## src/rtl/draw_scheduler.sv

```systemverilog
// rtl/draw_scheduler.sv - round-robin arbiter sharing the VGA write port between three box requesters
module draw_scheduler #(
  parameter int         BOX_W     = 4,
  parameter int         BOX_H     = 4,
  parameter logic [2:0] BG_COLOUR = 3'b000
) (
  input  logic        clk,
  input  logic        reset_n,
  input  logic [2:0]  req,
  input  logic [2:0]  req_erase,
  input  logic [23:0] req_x,
  input  logic [20:0] req_y,
  input  logic [8:0]  req_colour,
  output logic [2:0]  grant,
  output logic [2:0]  done,
  output logic        busy,
  output logic [7:0]  vga_x,
  output logic [6:0]  vga_y,
  output logic [2:0]  vga_colour,
  output logic        vga_plot
);

  typedef enum logic [1:0] {IDLE, LOAD, PLOT, DONE} state_t;

  localparam logic [3:0] LAST_X = 4'(BOX_W - 1);
  localparam logic [3:0] LAST_Y = 4'(BOX_H - 1);

  state_t     state;
  logic [1:0] ptr;
  logic [1:0] winner;
  logic [7:0] base_x;
  logic [6:0] base_y;
  logic [2:0] job_colour;
  logic [3:0] cx;
  logic [3:0] cy;

  logic [1:0] p0, p1, p2, pick;
  logic [7:0] sel_x;
  logic [6:0] sel_y;
  logic [2:0] sel_colour;
  logic       sel_erase;
  logic [8:0] sum_x;
  logic [7:0] sum_y;

  function automatic logic [1:0] inc3(input logic [1:0] v);
    return (v == 2'd2) ? 2'd0 : v + 2'd1;
  endfunction

  // Search order starts at ptr so the last-served requester goes to the back.
  always_comb begin
    p0   = ptr;
    p1   = inc3(p0);
    p2   = inc3(p1);
    pick = req[p0] ? p0 : (req[p1] ? p1 : p2);
  end

  always_comb begin
    sel_x      = req_x[7:0];
    sel_y      = req_y[6:0];
    sel_colour = req_colour[2:0];
    sel_erase  = req_erase[0];
    case (winner)
      2'd1: begin
        sel_x      = req_x[15:8];
        sel_y      = req_y[13:7];
        sel_colour = req_colour[5:3];
        sel_erase  = req_erase[1];
      end
      2'd2: begin
        sel_x      = req_x[23:16];
        sel_y      = req_y[20:14];
        sel_colour = req_colour[8:6];
        sel_erase  = req_erase[2];
      end
      default: ;
    endcase
  end

  assign sum_x = {1'b0, base_x} + {5'd0, cx};
  assign sum_y = {1'b0, base_y} + {4'd0, cy};

  always_ff @(posedge clk) begin
    if (!reset_n) begin
      state      <= IDLE;
      ptr        <= 2'd0;
      winner     <= 2'd0;
      grant      <= 3'b000;
      done       <= 3'b000;
      busy       <= 1'b0;
      base_x     <= 8'd0;
      base_y     <= 7'd0;
      job_colour <= 3'b000;
      cx         <= 4'd0;
      cy         <= 4'd0;
      vga_x      <= 8'd0;
      vga_y      <= 7'd0;
      vga_colour <= 3'b000;
      vga_plot   <= 1'b0;
    end else begin
      done     <= 3'b000;
      vga_plot <= 1'b0;
      case (state)
        IDLE: begin
          grant <= 3'b000;
          if (|req) begin
            winner <= pick;
            grant  <= 3'b001 << pick;
            busy   <= 1'b1;
            state  <= LOAD;
          end
        end
        LOAD: begin
          base_x     <= sel_x;
          base_y     <= sel_y;
          job_colour <= sel_erase ? BG_COLOUR : sel_colour;
          cx         <= 4'd0;
          cy         <= 4'd0;
          state      <= PLOT;
        end
        PLOT: begin
          // Off-screen pixels still take their cycle so job length stays fixed.
          vga_x      <= sum_x[7:0];
          vga_y      <= sum_y[6:0];
          vga_colour <= job_colour;
          vga_plot   <= (sum_x <= 9'd159) && (sum_y <= 8'd119);
          if (cx == LAST_X) begin
            cx <= 4'd0;
            if (cy == LAST_Y) begin
              state <= DONE;
            end else begin
              cy <= cy + 4'd1;
            end
          end else begin
            cx <= cx + 4'd1;
          end
        end
        DONE: begin
          done  <= 3'b001 << winner;
          ptr   <= inc3(winner);
          busy  <= 1'b0;
          state <= IDLE;
        end
        default: state <= IDLE;
      endcase
    end
  end

endmodule

```

## config.mk

```make
export PLATFORM = ihp-sg13g2
export DESIGN_NAME = draw_scheduler
export DESIGN_NICKNAME = d
export VERILOG_FILES = /design/src/rtl/draw_scheduler.sv
export SDC_FILE = /design/constraint.sdc
export NUM_CORES = 1
export LEC_CHECK = 0
export ABC_CLOCK_PERIOD_IN_PS = 1200
export BUFFER_PORTS_ARGS = -buffer_cell sg13g2_buf_2
export CAP_MARGIN = 20
export CORE_UTILIZATION = 37
export DETAILED_ROUTE_END_ITERATION = 8
export PLACE_DENSITY_LB_ADDON = 0.3
export SLEW_MARGIN = 20
export SYNTH_ARGS = -nofsm -noshare
export SYNTH_HDL_FRONTEND = slang
export SYNTH_SLANG_ARGS = --single-unit
```

## constraint.sdc

```tcl
create_clock -name clk -period 1.2 [get_ports clk]
set_input_delay 0.06 -clock clk [delete_from_list [all_inputs] [get_ports clk]]
set_output_delay 0.06 -clock clk [all_outputs]
set_load 0.01 [all_outputs]
```

==> summary.md, run 1 <==
The run finished, with violations left. The checks that failed: fanout limit. The detail route stage leaves a number of antenna-violating nets equal to 0. The run gives 0.0697 as the global-route total usage across every layer. The pre-CTS worst setup slack was -0.0240 ns; the synthesized-area fraction occupied by ao, oa, aoi and oai cells was 0.151. Summed over all cells, the static leakage comes to 0.609 µW. For this run the aggregate overflow at the end of global routing stands at 0.

The standard-cell row count is 35. The ratio of total power to cell area is 621 mW/mm², and the chip height is 170 µm. The tools report the highest clock rate as 0.896 GHz. In the synthesized netlist the dominant register cell turns out to be sg13g2_dfrbpq_1.

Critical register-to-register path startpoint: base_x[1]. Across all setup checks in the final design, the least slack found is 0.0836 ns. The fraction of the mapped netlist area in simple logic gates is 0.263, and the total die area is 0.0288 mm². The capture instance of the worst register-to-register path is vga_x[7]. The parity-gate share of the synthesized area counting xor and xnor cells is 0.0368, and the count of maximum capacitance violations is 0. At the pin with the least slew margin, the transition time is 0.256 ns. The die is 170 µm wide. During I/O placement, the number of pins put on the boundary was 88. For the peak supply drop, the log shows 0.00772 V. Clock root buffer: sg13g2_buf_4. The placed instances occupy a cell area of 0.00805 mm². For the well tap count, the log shows 0. By area the synthesized netlist is led by sg13g2_dfrbpq_1, sg13g2_a21oi_1, sg13g2_nand2_1. Sequential cell area fraction in the yosys report: 0.424.

Clock-pin slew was measured on the worst setup and hold paths at 0.03 ns. After synthesis, the largest family of logic cells by area is simple AND/OR/NAND/NOR gates. Most area-hungry cell type in the Yosys netlist: sg13g2_dfrbpq_1. The fraction of the cycle the final worst path needs is 0.930, and the via count of the first global-routing pass is 3748. The tools report the count of synthesis-stage warnings from yosys as 1. By count the netlist is led by sg13g2_a21oi_1, sg13g2_dfrbpq_1, sg13g2_nand2_1.

The first TritonRoute pass finished after 4 iterations. Number of distinct standard cells referenced by the synthesized netlist: 34. The congestion estimate from routability-driven global placement came to 0.593. The worst setup path is of the flop to flop kind. Buffers placed on the I/O ports in this run total 87. The number of max-slew violations in the final report is 0. The number of storage elements in the synthesis netlist is 58, and the cell depth of the worst flop-to-flop path is 7. Detailed placement finished with a half-perimeter wire length of 11.5 mm. For the effective utilization at floorplan, the log shows 0.378. The number of hold-slack violations in the final timing report was 0. The tools report the total clock sinks as 58. The average instance area after synthesis came out at 14.4 µm².

Summing over every cut layer, the via total after detailed routing is 3599. STA classifies the critical path startpoint as a flop. Dividing the detail-routed wire length by the instance count gives 21.5 µm. The vias per cell came out at 5.46.

Summing every instance area after synthesis gives 0.00671 mm². The number of antenna violations at the first check in global routing is 0. At the worst endpoint, the arrival time is 1.33 ns. The class of the most critical hold timing path is input port to flop. The worst hold path depth was 4; the sum of negative setup slack was 0 ns.

The count of fill cells added during filler insertion came out at 1093. The startpoint identified for the worst hold timing path is req[0]. 0 antenna diodes ended up in the layout. The final critical path time including I/O delays and setup is 1.12 ns. The run gives 0.0177 mm² as the standard cell core area. The cell count after synthesis came out at 467. The area share of the largest cell type after synthesis was 0.424; the worst endpoint required time was 1.41 ns. The share of layout cells above drive strength 1 was 0.194; the total number of H-tree levels was 4. In the detailed route, the total length drawn on Metal4 is 268 µm. Max-fanout violation count: 1.

Entering global routing, the biggest net connects 17 pins. Among all cell types in the netlist, the one instantiated most often is sg13g2_a21oi_1. In this run the register-to-register setup slack is 0.08 ns. The first global-routing pass estimated 22.6 mm of wire.

Buffers inserted during clock tree synthesis total 17. Counting along the longest clock path gives a buffer depth of 2. The number of design-rule violations left by the first detailed-router iteration was 172; the post-layout net count was 717.

Highest fanout seen on the critical path: 4. TritonCTS built the clock tree. Setup repair after global routing could not meet its margin everywhere. The worst setup path is captured at a flop. For hold timing, the worst endpoint is winner[0]. Hold is met by 0.0453 ns. The layout-stage area growth over the synthesis result is 27.4%, and the length of routed wiring on Metal2 is 7.01 mm.

The tools report the count of final setup violators as 0. The worst slew margin relative to its limit was 0.898. The fraction of synthesized area in multiplexers came out at 0.0541.

DRC violation count after routing: 0. The tools report the post-route clock skew as 0.00266 ns. The finished cells cover 0.00854 mm². At the later pin of the worst-skew pair, clock insertion delay measures 0.33 ns. Summed over all layers, the routed wires come to 14.2 mm. After detailed routing, the Metal3 layer carries 6.89 mm of wire.
critical path: stages (launching register included):
cell	delay (ns)
sg13g2_dfrbpq_2	0.20
sg13g2_a22oi_1	0.11
sg13g2_o21ai_1	0.14
sg13g2_a221oi_1	0.09
sg13g2_buf_2	0.11
sg13g2_buf_2	0.09
sg13g2_o21ai_1	0.08
sg13g2_and4_1	0.16
report_power, final:
part	switching, µW	internal (µW)	total [µW]
Sequential	63.6	2810	2870
Combinational	470	371	841
Clock	574	1020	1590
Total	1110	4200	5310
placed cells by master, fill, tap and decap left out, types with 3 or more instances in the layout:
master / Yosys / routed
sg13g2_nor4_1: 4 / 4
sg13g2_a21oi_1: 62 / 62
sg13g2_buf_8: 1 / 19
sg13g2_nand2_1: 54 / 54
sg13g2_inv_1: 14 / 20
sg13g2_and3_1: 3 / 3
sg13g2_xnor2_1: 10 / 10
sg13g2_nand3_1: 20 / 20
sg13g2_nand3b_1: 6 / 6
sg13g2_nor3_1: 12 / 11
sg13g2_buf_1: 29 / 50
sg13g2_xor2_1: 7 / 7
sg13g2_a221oi_1: 3 / 3
sg13g2_buf_2: 10 / 98
sg13g2_mux2_1: 20 / 20
sg13g2_dfrbpq_1: 58 / 55
sg13g2_o21ai_1: 34 / 34
sg13g2_a22oi_1: 7 / 7
sg13g2_nor2b_1: 4 / 4
sg13g2_tiehi: 1 / 58
sg13g2_or2_1: 4 / 4
sg13g2_and2_1: 5 / 5
sg13g2_buf_4: 1 / 3
sg13g2_dfrbpq_2: 0 / 3
sg13g2_nand4_1: 8 / 8
sg13g2_nor2_1: 53 / 52
sg13g2_nand2b_1: 27 / 27
through the flow:
stage / total power (µW) / std cells / util
after global placement: 3710 / 631 / 0.455
after floorplan: 3430 / 524 / -
after global routing: 5560 / 659 / 0.482
after CTS: 5340 / 657 / 0.481
after detailed placement: 3730 / 631 / 0.455
final: 5310 / 659 / 0.482
how the worst max path moves through the flow:
stage | slack (ns) | startpoint | depth (start not counted) | endpoint
floorplan | 0.09 | cx[0] | 7 | vga_x[7]
global placement | -0.004 | base_x[1] | 6 | vga_x[6]
detailed placement | -0.02 | base_x[1] | 6 | vga_x[5]
CTS | 0.03 | base_x[1] | 7 | vga_x[7]
global route | -0.009 | cx[1] | 7 | vga_x[6]
finish | 0.08 | base_x[1] | 7 | vga_x[7]
timing repair:
item | in CTS | in global routing
pin swaps | 2 | 5
hold buffers | 1 | 0
endpoints found under the hold margin | 2 | 0
setup buffers | 2 | 3
setup endpoints to repair | 3 | 5
gates resized for setup | 1 | 5
cell type report:
cell class | instances | area, µm² | share of cell area
Timing Repair Buffer | 154 | 1370 | 0.160
Clock inverter | 6 | 32.7 | 0.00382
Multi-Input combinational cell | 351 | 3400 | 0.398
Inverter | 15 | 83.5 | 0.00977
Clock buffer | 17 | 392 | 0.0459
Sequential cell | 58 | 2850 | 0.333
Tie cell | 58 | 421 | 0.0493
layer usage:
metal   share of wire  track usage
Metal2           0.49        0.162
Metal3           0.49        0.121
Metal4          0.019            0
Metal5              0            0
sequential cells by signal, summed over array words and instances, names as in the netlist, 3 cells and up:
register and count:
grant 3, base_y 7, cx 4, cy 4, vga_x 8, vga_y 7
done 3, job_colour 3, vga_colour 3, base_x 8
logic make-up after synthesis:
kind of cell	Yosys count
compound gates	108
xor+xnor	17
buf+inv	57
flops	58
mux	20
other cells	1
simple gates	206
Power figures use the tool's default switching activity.
==> run 2: changes to the inputs <==
Settings changed: PLACE_DENSITY set to 0.68, PLACE_DENSITY_LB_ADDON 0.3 to not set.
==> run 2 against run 1 <==
Against the previous run: global-route usage shrank 0.11 points; flip-flop and latch count is the same; fmax fell by 3.1%; count of clock-buffer cells in the layout unchanged; clock power about the same; core utilization grew 0.051 points; largest power group unchanged; routed wire length increased by 0.70%; power hardly changed; critical path depth unchanged; via count increased by 0.81%; critical path type unchanged; the run still ends with fanout limit unresolved.
==> summary.md, run 2 (synthesis results as in run 1) <==
The tools report the via count of the first global-routing pass as 3637 (-3.0%). The total clock sinks was 58 (unchanged). The critical path is of the flop to flop type.

The area growth from synthesis to layout is 27.5%. The worst endpoint required time is 1.42 ns (about the same). For the total number of H-tree levels, the log shows 4 (unchanged).

The run gives 0 (unchanged) as the count of final setup violators. Total die area: 0.0288 mm² (unchanged). TritonCTS built the clock tree.

The tools report the remaining antenna violation count as 0 (unchanged). The run finished, with violations left. The total vias in the final route is 3628 (+0.81%), and the peak supply drop is 0.00983 V (+27%). The clock input transition at the sequential cells of the worst setup and hold paths was 0.03 ns (about the same); the number of optimization iterations in the first detailed-route pass was 4 (unchanged). The logs give 6.80 mm (-1.3%) for the amount of wire on Metal3 after detailed routing and 0 (unchanged) for the leftover overflow at the end of global routing.

The boundary pin count is 88 (unchanged), and the vias per cell is 5.46 (about the same). The tools report the length of routed wiring on Metal2 as 7.04 mm (+0.36%). The effective utilization at floorplan came out at 0.378 (unchanged). The maximum count of clock buffers along a single path came out at 2 (unchanged). Clock root buffer: sg13g2_buf_4. The run gives 5300 µW (about the same) as the power consumption. The DRC violation count after routing came out at 0 (unchanged). The tools report the half-perimeter wire length after placement as 11.7 mm (+1.5%). The routed length on Metal4 is 433 µm (+62%).

The run gives 185 (+7.6%) as the number of design-rule violations left by the first detailed-router iteration. The largest registers in the layout are base_x (8), vga_x (8). The transition time at the pin with the least slew margin is 0.277 ns (+0.0208 ns). The final critical path time including I/O delays and setup is 1.15 ns (+0.0363 ns). The utilization of the core after routing came out at 0.483 (+0.000512).

The number of antenna diodes was 0 (unchanged); the ratio of total power to cell area was 620 mW/mm² (-0.17%). The checks that failed: fanout limit. The count of fill cells added during filler insertion was 1076 (-1.6%).

The nature of the critical path startpoint was a flop. Fraction of the cycle the final worst path needs: 0.961 (+0.0303). The source-to-sink clock delay at the later pin of the worst-skew pair was 0.33 ns (about the same); the pin count of the biggest net entering global routing was 17 (unchanged). The post-layout net count is 722 (+0.70%), and the number of input and output port buffers inserted is 87 (unchanged). The average detailed-routed wire length per instance is 21.5 µm (about the same). The non-filler instance count after layout is 664 (+0.76%). The worst slew margin relative to its limit was 0.890 (-0.00829). Max-fanout violation count: 1 (unchanged). The standard-cell row count came out at 35 (unchanged). The sum of negative setup slack is 0 ns (unchanged). For the clock buffer count from CTS, the log shows 17 (unchanged). The endpoint arrival time on the critical path was 1.37 ns (+0.04 ns). The well tap count was 0 (unchanged); the number of antenna violations at the first check in global routing was 0 (unchanged). The class of the most critical hold timing path was input port to flop.

The number of hold-slack violations in the final timing report is 0 (unchanged), and the chip height is 170 µm (unchanged). For the placer's final routability congestion estimate, the log shows 0.584 (-1.5%). The total wire length came out at 14.3 mm (+0.70%). The post-route clock skew is 0.00655 ns (+0.00389 ns). The worst setup path is captured at a flop. The global-route total usage across every layer was 0.0686 (-0.00111); the share of layout cells above drive strength 1 was 0.181 (-0.0135). Instance count after placement with tap cells included: 637 (+0.95%). The horizontal die dimension is 170 µm (unchanged). The wire length of the first global-routing pass was 22.3 mm (-1.1%). Leaving out fill and tap cells, the most frequent cell in the layout is sg13g2_buf_2. The run gives 0.867 GHz (-3.1%) as the highest clock rate. The highest fanout seen on the critical path works out to 4 (unchanged). For the count of maximum capacitance violations, the log shows 0 (unchanged). The standard cell core area came out at 0.0177 mm² (unchanged).

The number of max-slew violations in the final report was 0 (unchanged). The leakage component of the power is 0.614 µW (+0.76%). The library cells used most frequently in the layout, excluding fill and tap cells, are sg13g2_buf_2, sg13g2_a21oi_1, sg13g2_buf_1.
## run 2: cell types whose count changed in the layout (fill, tap and decap cells not counted), sizes merged
cell / previous run / this run
buf: 170 / 175
## run 2: layout make-up
cell class,count,area [µm²],share of cell area
multi-input cells,351,3400,0.397
repair buffers,159,1380,0.162
clock buffers,17,392,0.0458
clock inverters,6,32.7,0.00382
inverters,15,83.5,0.00976
flip-flops and latches,58,2840,0.332
tie cells,58,421,0.0492
## run 2: repair_timing
| item | CTS | global route |
|---|---|---|
| endpoints found under the hold margin | 3 | 0 |
| pin swaps | 1 | 2 |
| setup buffers | 1 | 2 |
| resized for setup | 0 | 3 |
| setup endpoints to repair | 2 | 3 |
| hold buffers | 1 | 0 |
## run 2: metrics by stage
stage	worst slack [ns]	area (µm²)	hold slack [ns]
finish	0.0473	8550	0.0447
detailed placement	-0.0151	8080	0.285
global placement	0.0180	8080	0.276
floorplan	0.0869	7120	0.227
CTS	0.0122	8530	0.0302
global route	-0.0131	8550	0.0487
## run 2: routing by layer
metal,part of all wire,vias to the layer above,global-route usage
Metal1,-,1961,-
Metal2,0.49,1580,0.164
Metal3,0.48,87,0.115
Metal4,0.030,0,0
Metal5,0,-,0
## run 2: worst paths after layout
| check | endpoint | from | slack, ns | cells past startpoint |
|---|---|---|---|---|
| setup / recovery | vga_x[7] | base_x[1] | 0.05 | 7 |
| hold / removal | grant[1] | req[0] | 0.04 | 4 |
| setup reg to reg | vga_x[7] | base_x[1] | 0.05 | 7 |
| hold reg to reg | vga_y[3] | vga_y[3] | 0.29 | 2 |
## run 2: report_power, final
group / internal (µW) / switching, µW / total, µW
clock network: 1020 / 575 / 1590
logic: 368 / 466 / 834
registers: 2810 / 65.7 / 2870
total: 4190 / 1110 / 5300
## run 2: critical path, stage by stage (launching register included)
cell and delay [ns]:
sg13g2_dfrbpq_2 0.20, sg13g2_a22oi_1 0.14, sg13g2_o21ai_1 0.12, sg13g2_a221oi_1 0.15, sg13g2_buf_2 0.13, sg13g2_buf_1 0.07
sg13g2_or4_1 0.07, sg13g2_and4_1 0.15
==> run 3: changes to the inputs <==
Settings changed: CORE_UTILIZATION 37 to 50, CTS_CLUSTER_SIZE set to 5, PLACE_DENSITY 0.68 to 0.86.
==> run 3 against run 2 <==
Against the previous run: sequential power is essentially flat; critical endpoint is now vga_plot; critical path type unchanged; register-to-register slack worse by 0.07 ns; design area is 0.49% higher; critical path depth is 1 higher; the run ends with fanout limit, setup timing unresolved; flip-flop and latch count is the same; largest cell class unchanged; first-iteration DRC count is 23% higher.
==> summary.md, run 3 (synthesis results as in run 1) <==
The run finished, with violations left. The tree is rooted in a sg13g2_buf_4. Highest clock rate: 0.818 GHz (-5.7%). The tools report the worst slew margin relative to its limit as 0.901 (+0.0120).

The number of antenna violations at the first check in global routing is 0 (unchanged). The number of hold-slack violations in the final timing report is 0 (unchanged). The number of input and output port buffers inserted is 87 (unchanged). The worst hold path depth is 5 (+1). The run gives 0 (unchanged) as the number of antenna diodes. The logs give 0.0895 (+0.0209) for the global-route total usage across every layer and 17 (unchanged) for the pin count of the biggest net entering global routing.

The logs give 0 (unchanged) for the leftover overflow at the end of global routing and 0 (unchanged) for the DRC violation count after routing. The clock buffer count from CTS was 17 (unchanged); the max-fanout violation count was 1 (unchanged). Setup repair after global routing could not meet its margin everywhere. The highest fanout seen on the critical path is 4 (unchanged), and the worst path setup slack after routing is -0.0229 ns (-0.0701 ns). The cell depth of the worst flop-to-flop path is 8 (+1). In this run the critical register-to-register path is launched from cx[1]. The length of routed wiring on Metal2 is 7.26 mm (+3.1%), and the post-layout net count is 718 (-0.55%). The number of max-slew violations in the final report was 0 (unchanged); the horizontal die dimension was 151 µm (-11%). The share of layout cells above drive strength 1 works out to 0.198 (+0.0178).

The leakage component of the power was 0.328 µW (-47%). The chip height was 151 µm (-11%). The boundary pin count was 88 (unchanged); the peak supply drop was 0.00633 V (-36%). The final critical path time including I/O delays and setup came out at 1.22 ns (+0.0701 ns). The number of design-rule violations left by the first detailed-router iteration came out at 227 (+23%). The tools report the standard cell core area as 0.0131 mm² (-26%). The logs give 0.513 (+0.135) for the effective utilization at floorplan and 4 (unchanged) for the number of optimization iterations in the first detailed-route pass. The path with the worst hold slack has its endpoint at base_x[5]. The tools report the timing startpoint of the critical path as cx[1].

The via count of the first global-routing pass is 3752 (+3.2%), and the wire length of the first global-routing pass is 22.8 mm (+2.2%). The tools report the power consumption as 5330 µW (+0.58%). Type of the worst setup path: flop to flop.

The well tap count came out at 0 (unchanged). The top cell types in the final layout, fill and taps aside, are sg13g2_buf_2, sg13g2_a21oi_1, sg13g2_tiehi. Total number of H-tree levels: 4 (unchanged).

The count of final setup violators is 1 (+1), and the worst reg-to-reg setup slack is -0.02 ns (-0.07 ns). The clock input transition at the sequential cells of the worst setup and hold paths came out at 0.03 ns (about the same). The transition time at the pin with the least slew margin is 0.247 ns (-0.0300 ns).

The capture instance of the worst register-to-register path was vga_plot. The ratio of total power to cell area came out at 620 mW/mm² (about the same). The layout-stage area growth over the synthesis result is 28.2%, and the maximum count of clock buffers along a single path is 2 (unchanged). The largest registers in the layout are base_x (8), vga_x (8). The final reports fail on fanout limit, setup timing. In this run the most critical hold path is launched from req_x[13].

The tools report the standard-cell row count as 30 (-14%). The vias per cell was 5.67 (+3.7%). For the half-perimeter wire length after placement, the log shows 11.4 mm (-2.5%). The fraction of the cycle the final worst path needs came out at 1.02 (+0.0584). The run gives 1.42 ns (+0.05 ns) as the endpoint arrival time on the critical path. TritonCTS built the clock tree. The placer's final routability congestion estimate came out at 0.601 (+2.9%). The post-route clock skew was 0.00442 ns (-0.00214 ns).

The total vias in the final route was 3741 (+3.1%). Source-to-sink clock delay at the later pin of the worst-skew pair: 0.34 ns (about the same). The worst setup path is captured at a flop.

The total wire length is 14.7 mm (+3.2%). For the count of fill cells added during filler insertion, the log shows 665 (-38%). The remaining antenna violation count was 0 (unchanged).

The routed length on Metal4 is 635 µm (+47%), and the flip-flop and latch area is 0.00284 mm² (about the same). The worst hold path belongs to the class input port to flop. The pre-CTS worst setup slack was -0.0283 ns (-0.0132 ns). Total clock sinks: 58 (unchanged). Total die area: 0.0227 mm² (-21%). The library cell used most frequently in the layout, excluding fill and tap cells, is sg13g2_buf_2.

The tools report the worst endpoint required time as 1.39 ns (-0.03 ns). STA classifies the critical path startpoint as a flop. The tools report the amount of wire on Metal3 after detailed routing as 6.80 mm (about the same).

Average detailed-routed wire length per instance: 22.3 µm (+3.8%). The count of maximum capacitance violations is 0 (unchanged). The tools report the footprint of the multi-input gates as 0.00341 mm² (+0.53%).
-- run 3: cell types whose count changed in the layout (fill, tap and decap cells not counted), moves of 2 or more --
cell           delta
sg13g2_buf_1     -10
sg13g2_buf_2      +2
sg13g2_buf_4      +2
sg13g2_buf_8      +2
sg13g2_nor2_1     -2
sg13g2_nor2_2     +2
-- run 3: report_power, final --
part           switching (µW)  total, µW  internal, µW
combinational             481        859           378
sequential               76.8       2890          2810
clock                     571       1590          1020
-- run 3: worst max-delay path: stages, from the launching register on --
cell and delay, ns:
sg13g2_dfrbpq_2 0.19, sg13g2_a22oi_1 0.14, sg13g2_buf_1 0.12, sg13g2_nor3_2 0.04, sg13g2_a221oi_1 0.16, sg13g2_buf_2 0.14
sg13g2_buf_8 0.08, sg13g2_nand3_1 0.08, sg13g2_a221oi_1 0.13
-- run 3: final cells by class --
class	count	share of cell area
clock buffer	17	0.0456
timing repair buffer	155	0.164
clock inverter	6	0.00380
multi-input combinational	351	0.397
inverter	15	0.00971
tie	58	0.0490
sequential	58	0.331
-- run 3: layer usage --
metal,GRT usage,part of all wire
Metal3,0.147,0.46
Metal4,0.00224,0.043
Metal2,0.217,0.49
Metal5,0,0.0019
-- run 3: worst max path at each step --
stage	to	slack (ns)	cells after the start
after floorplan	vga_x[7]	0.09	7
after global placement	vga_x[5]	0.09	6
after detailed placement	vga_x[6]	-0.03	6
after CTS	cy[3]	0.03	6
after global routing	vga_plot	-0.13	8
final	vga_plot	-0.02	8
-- run 3: metrics by stage --
stage / util / std cells / hold WS [ns] / area, µm² / TNS [ns]
after floorplan: - / 524 / 0.227 / 7120 / 0
after global placement: 0.614 / 625 / 0.277 / 8020 / 0
after global routing: 0.658 / 660 / 0.0375 / 8590 / -0.438
final: 0.658 / 660 / 0.0573 / 8590 / -0.0229
after CTS: 0.648 / 650 / 0.0485 / 8470 / 0
after detailed placement: 0.614 / 625 / 0.283 / 8020 / -0.0374
-- run 3: what timing repair did --
| action | CTS | global route |
|---|---|---|
| setup buffers | 1 | 10 |
| resized for setup | 0 | 12 |
| setup endpoints to repair | 3 | 13 |
| pin swaps | 1 | 7 |
| hold buffers | 1 | 0 |
| hold endpoints to repair | 5 | 0 |
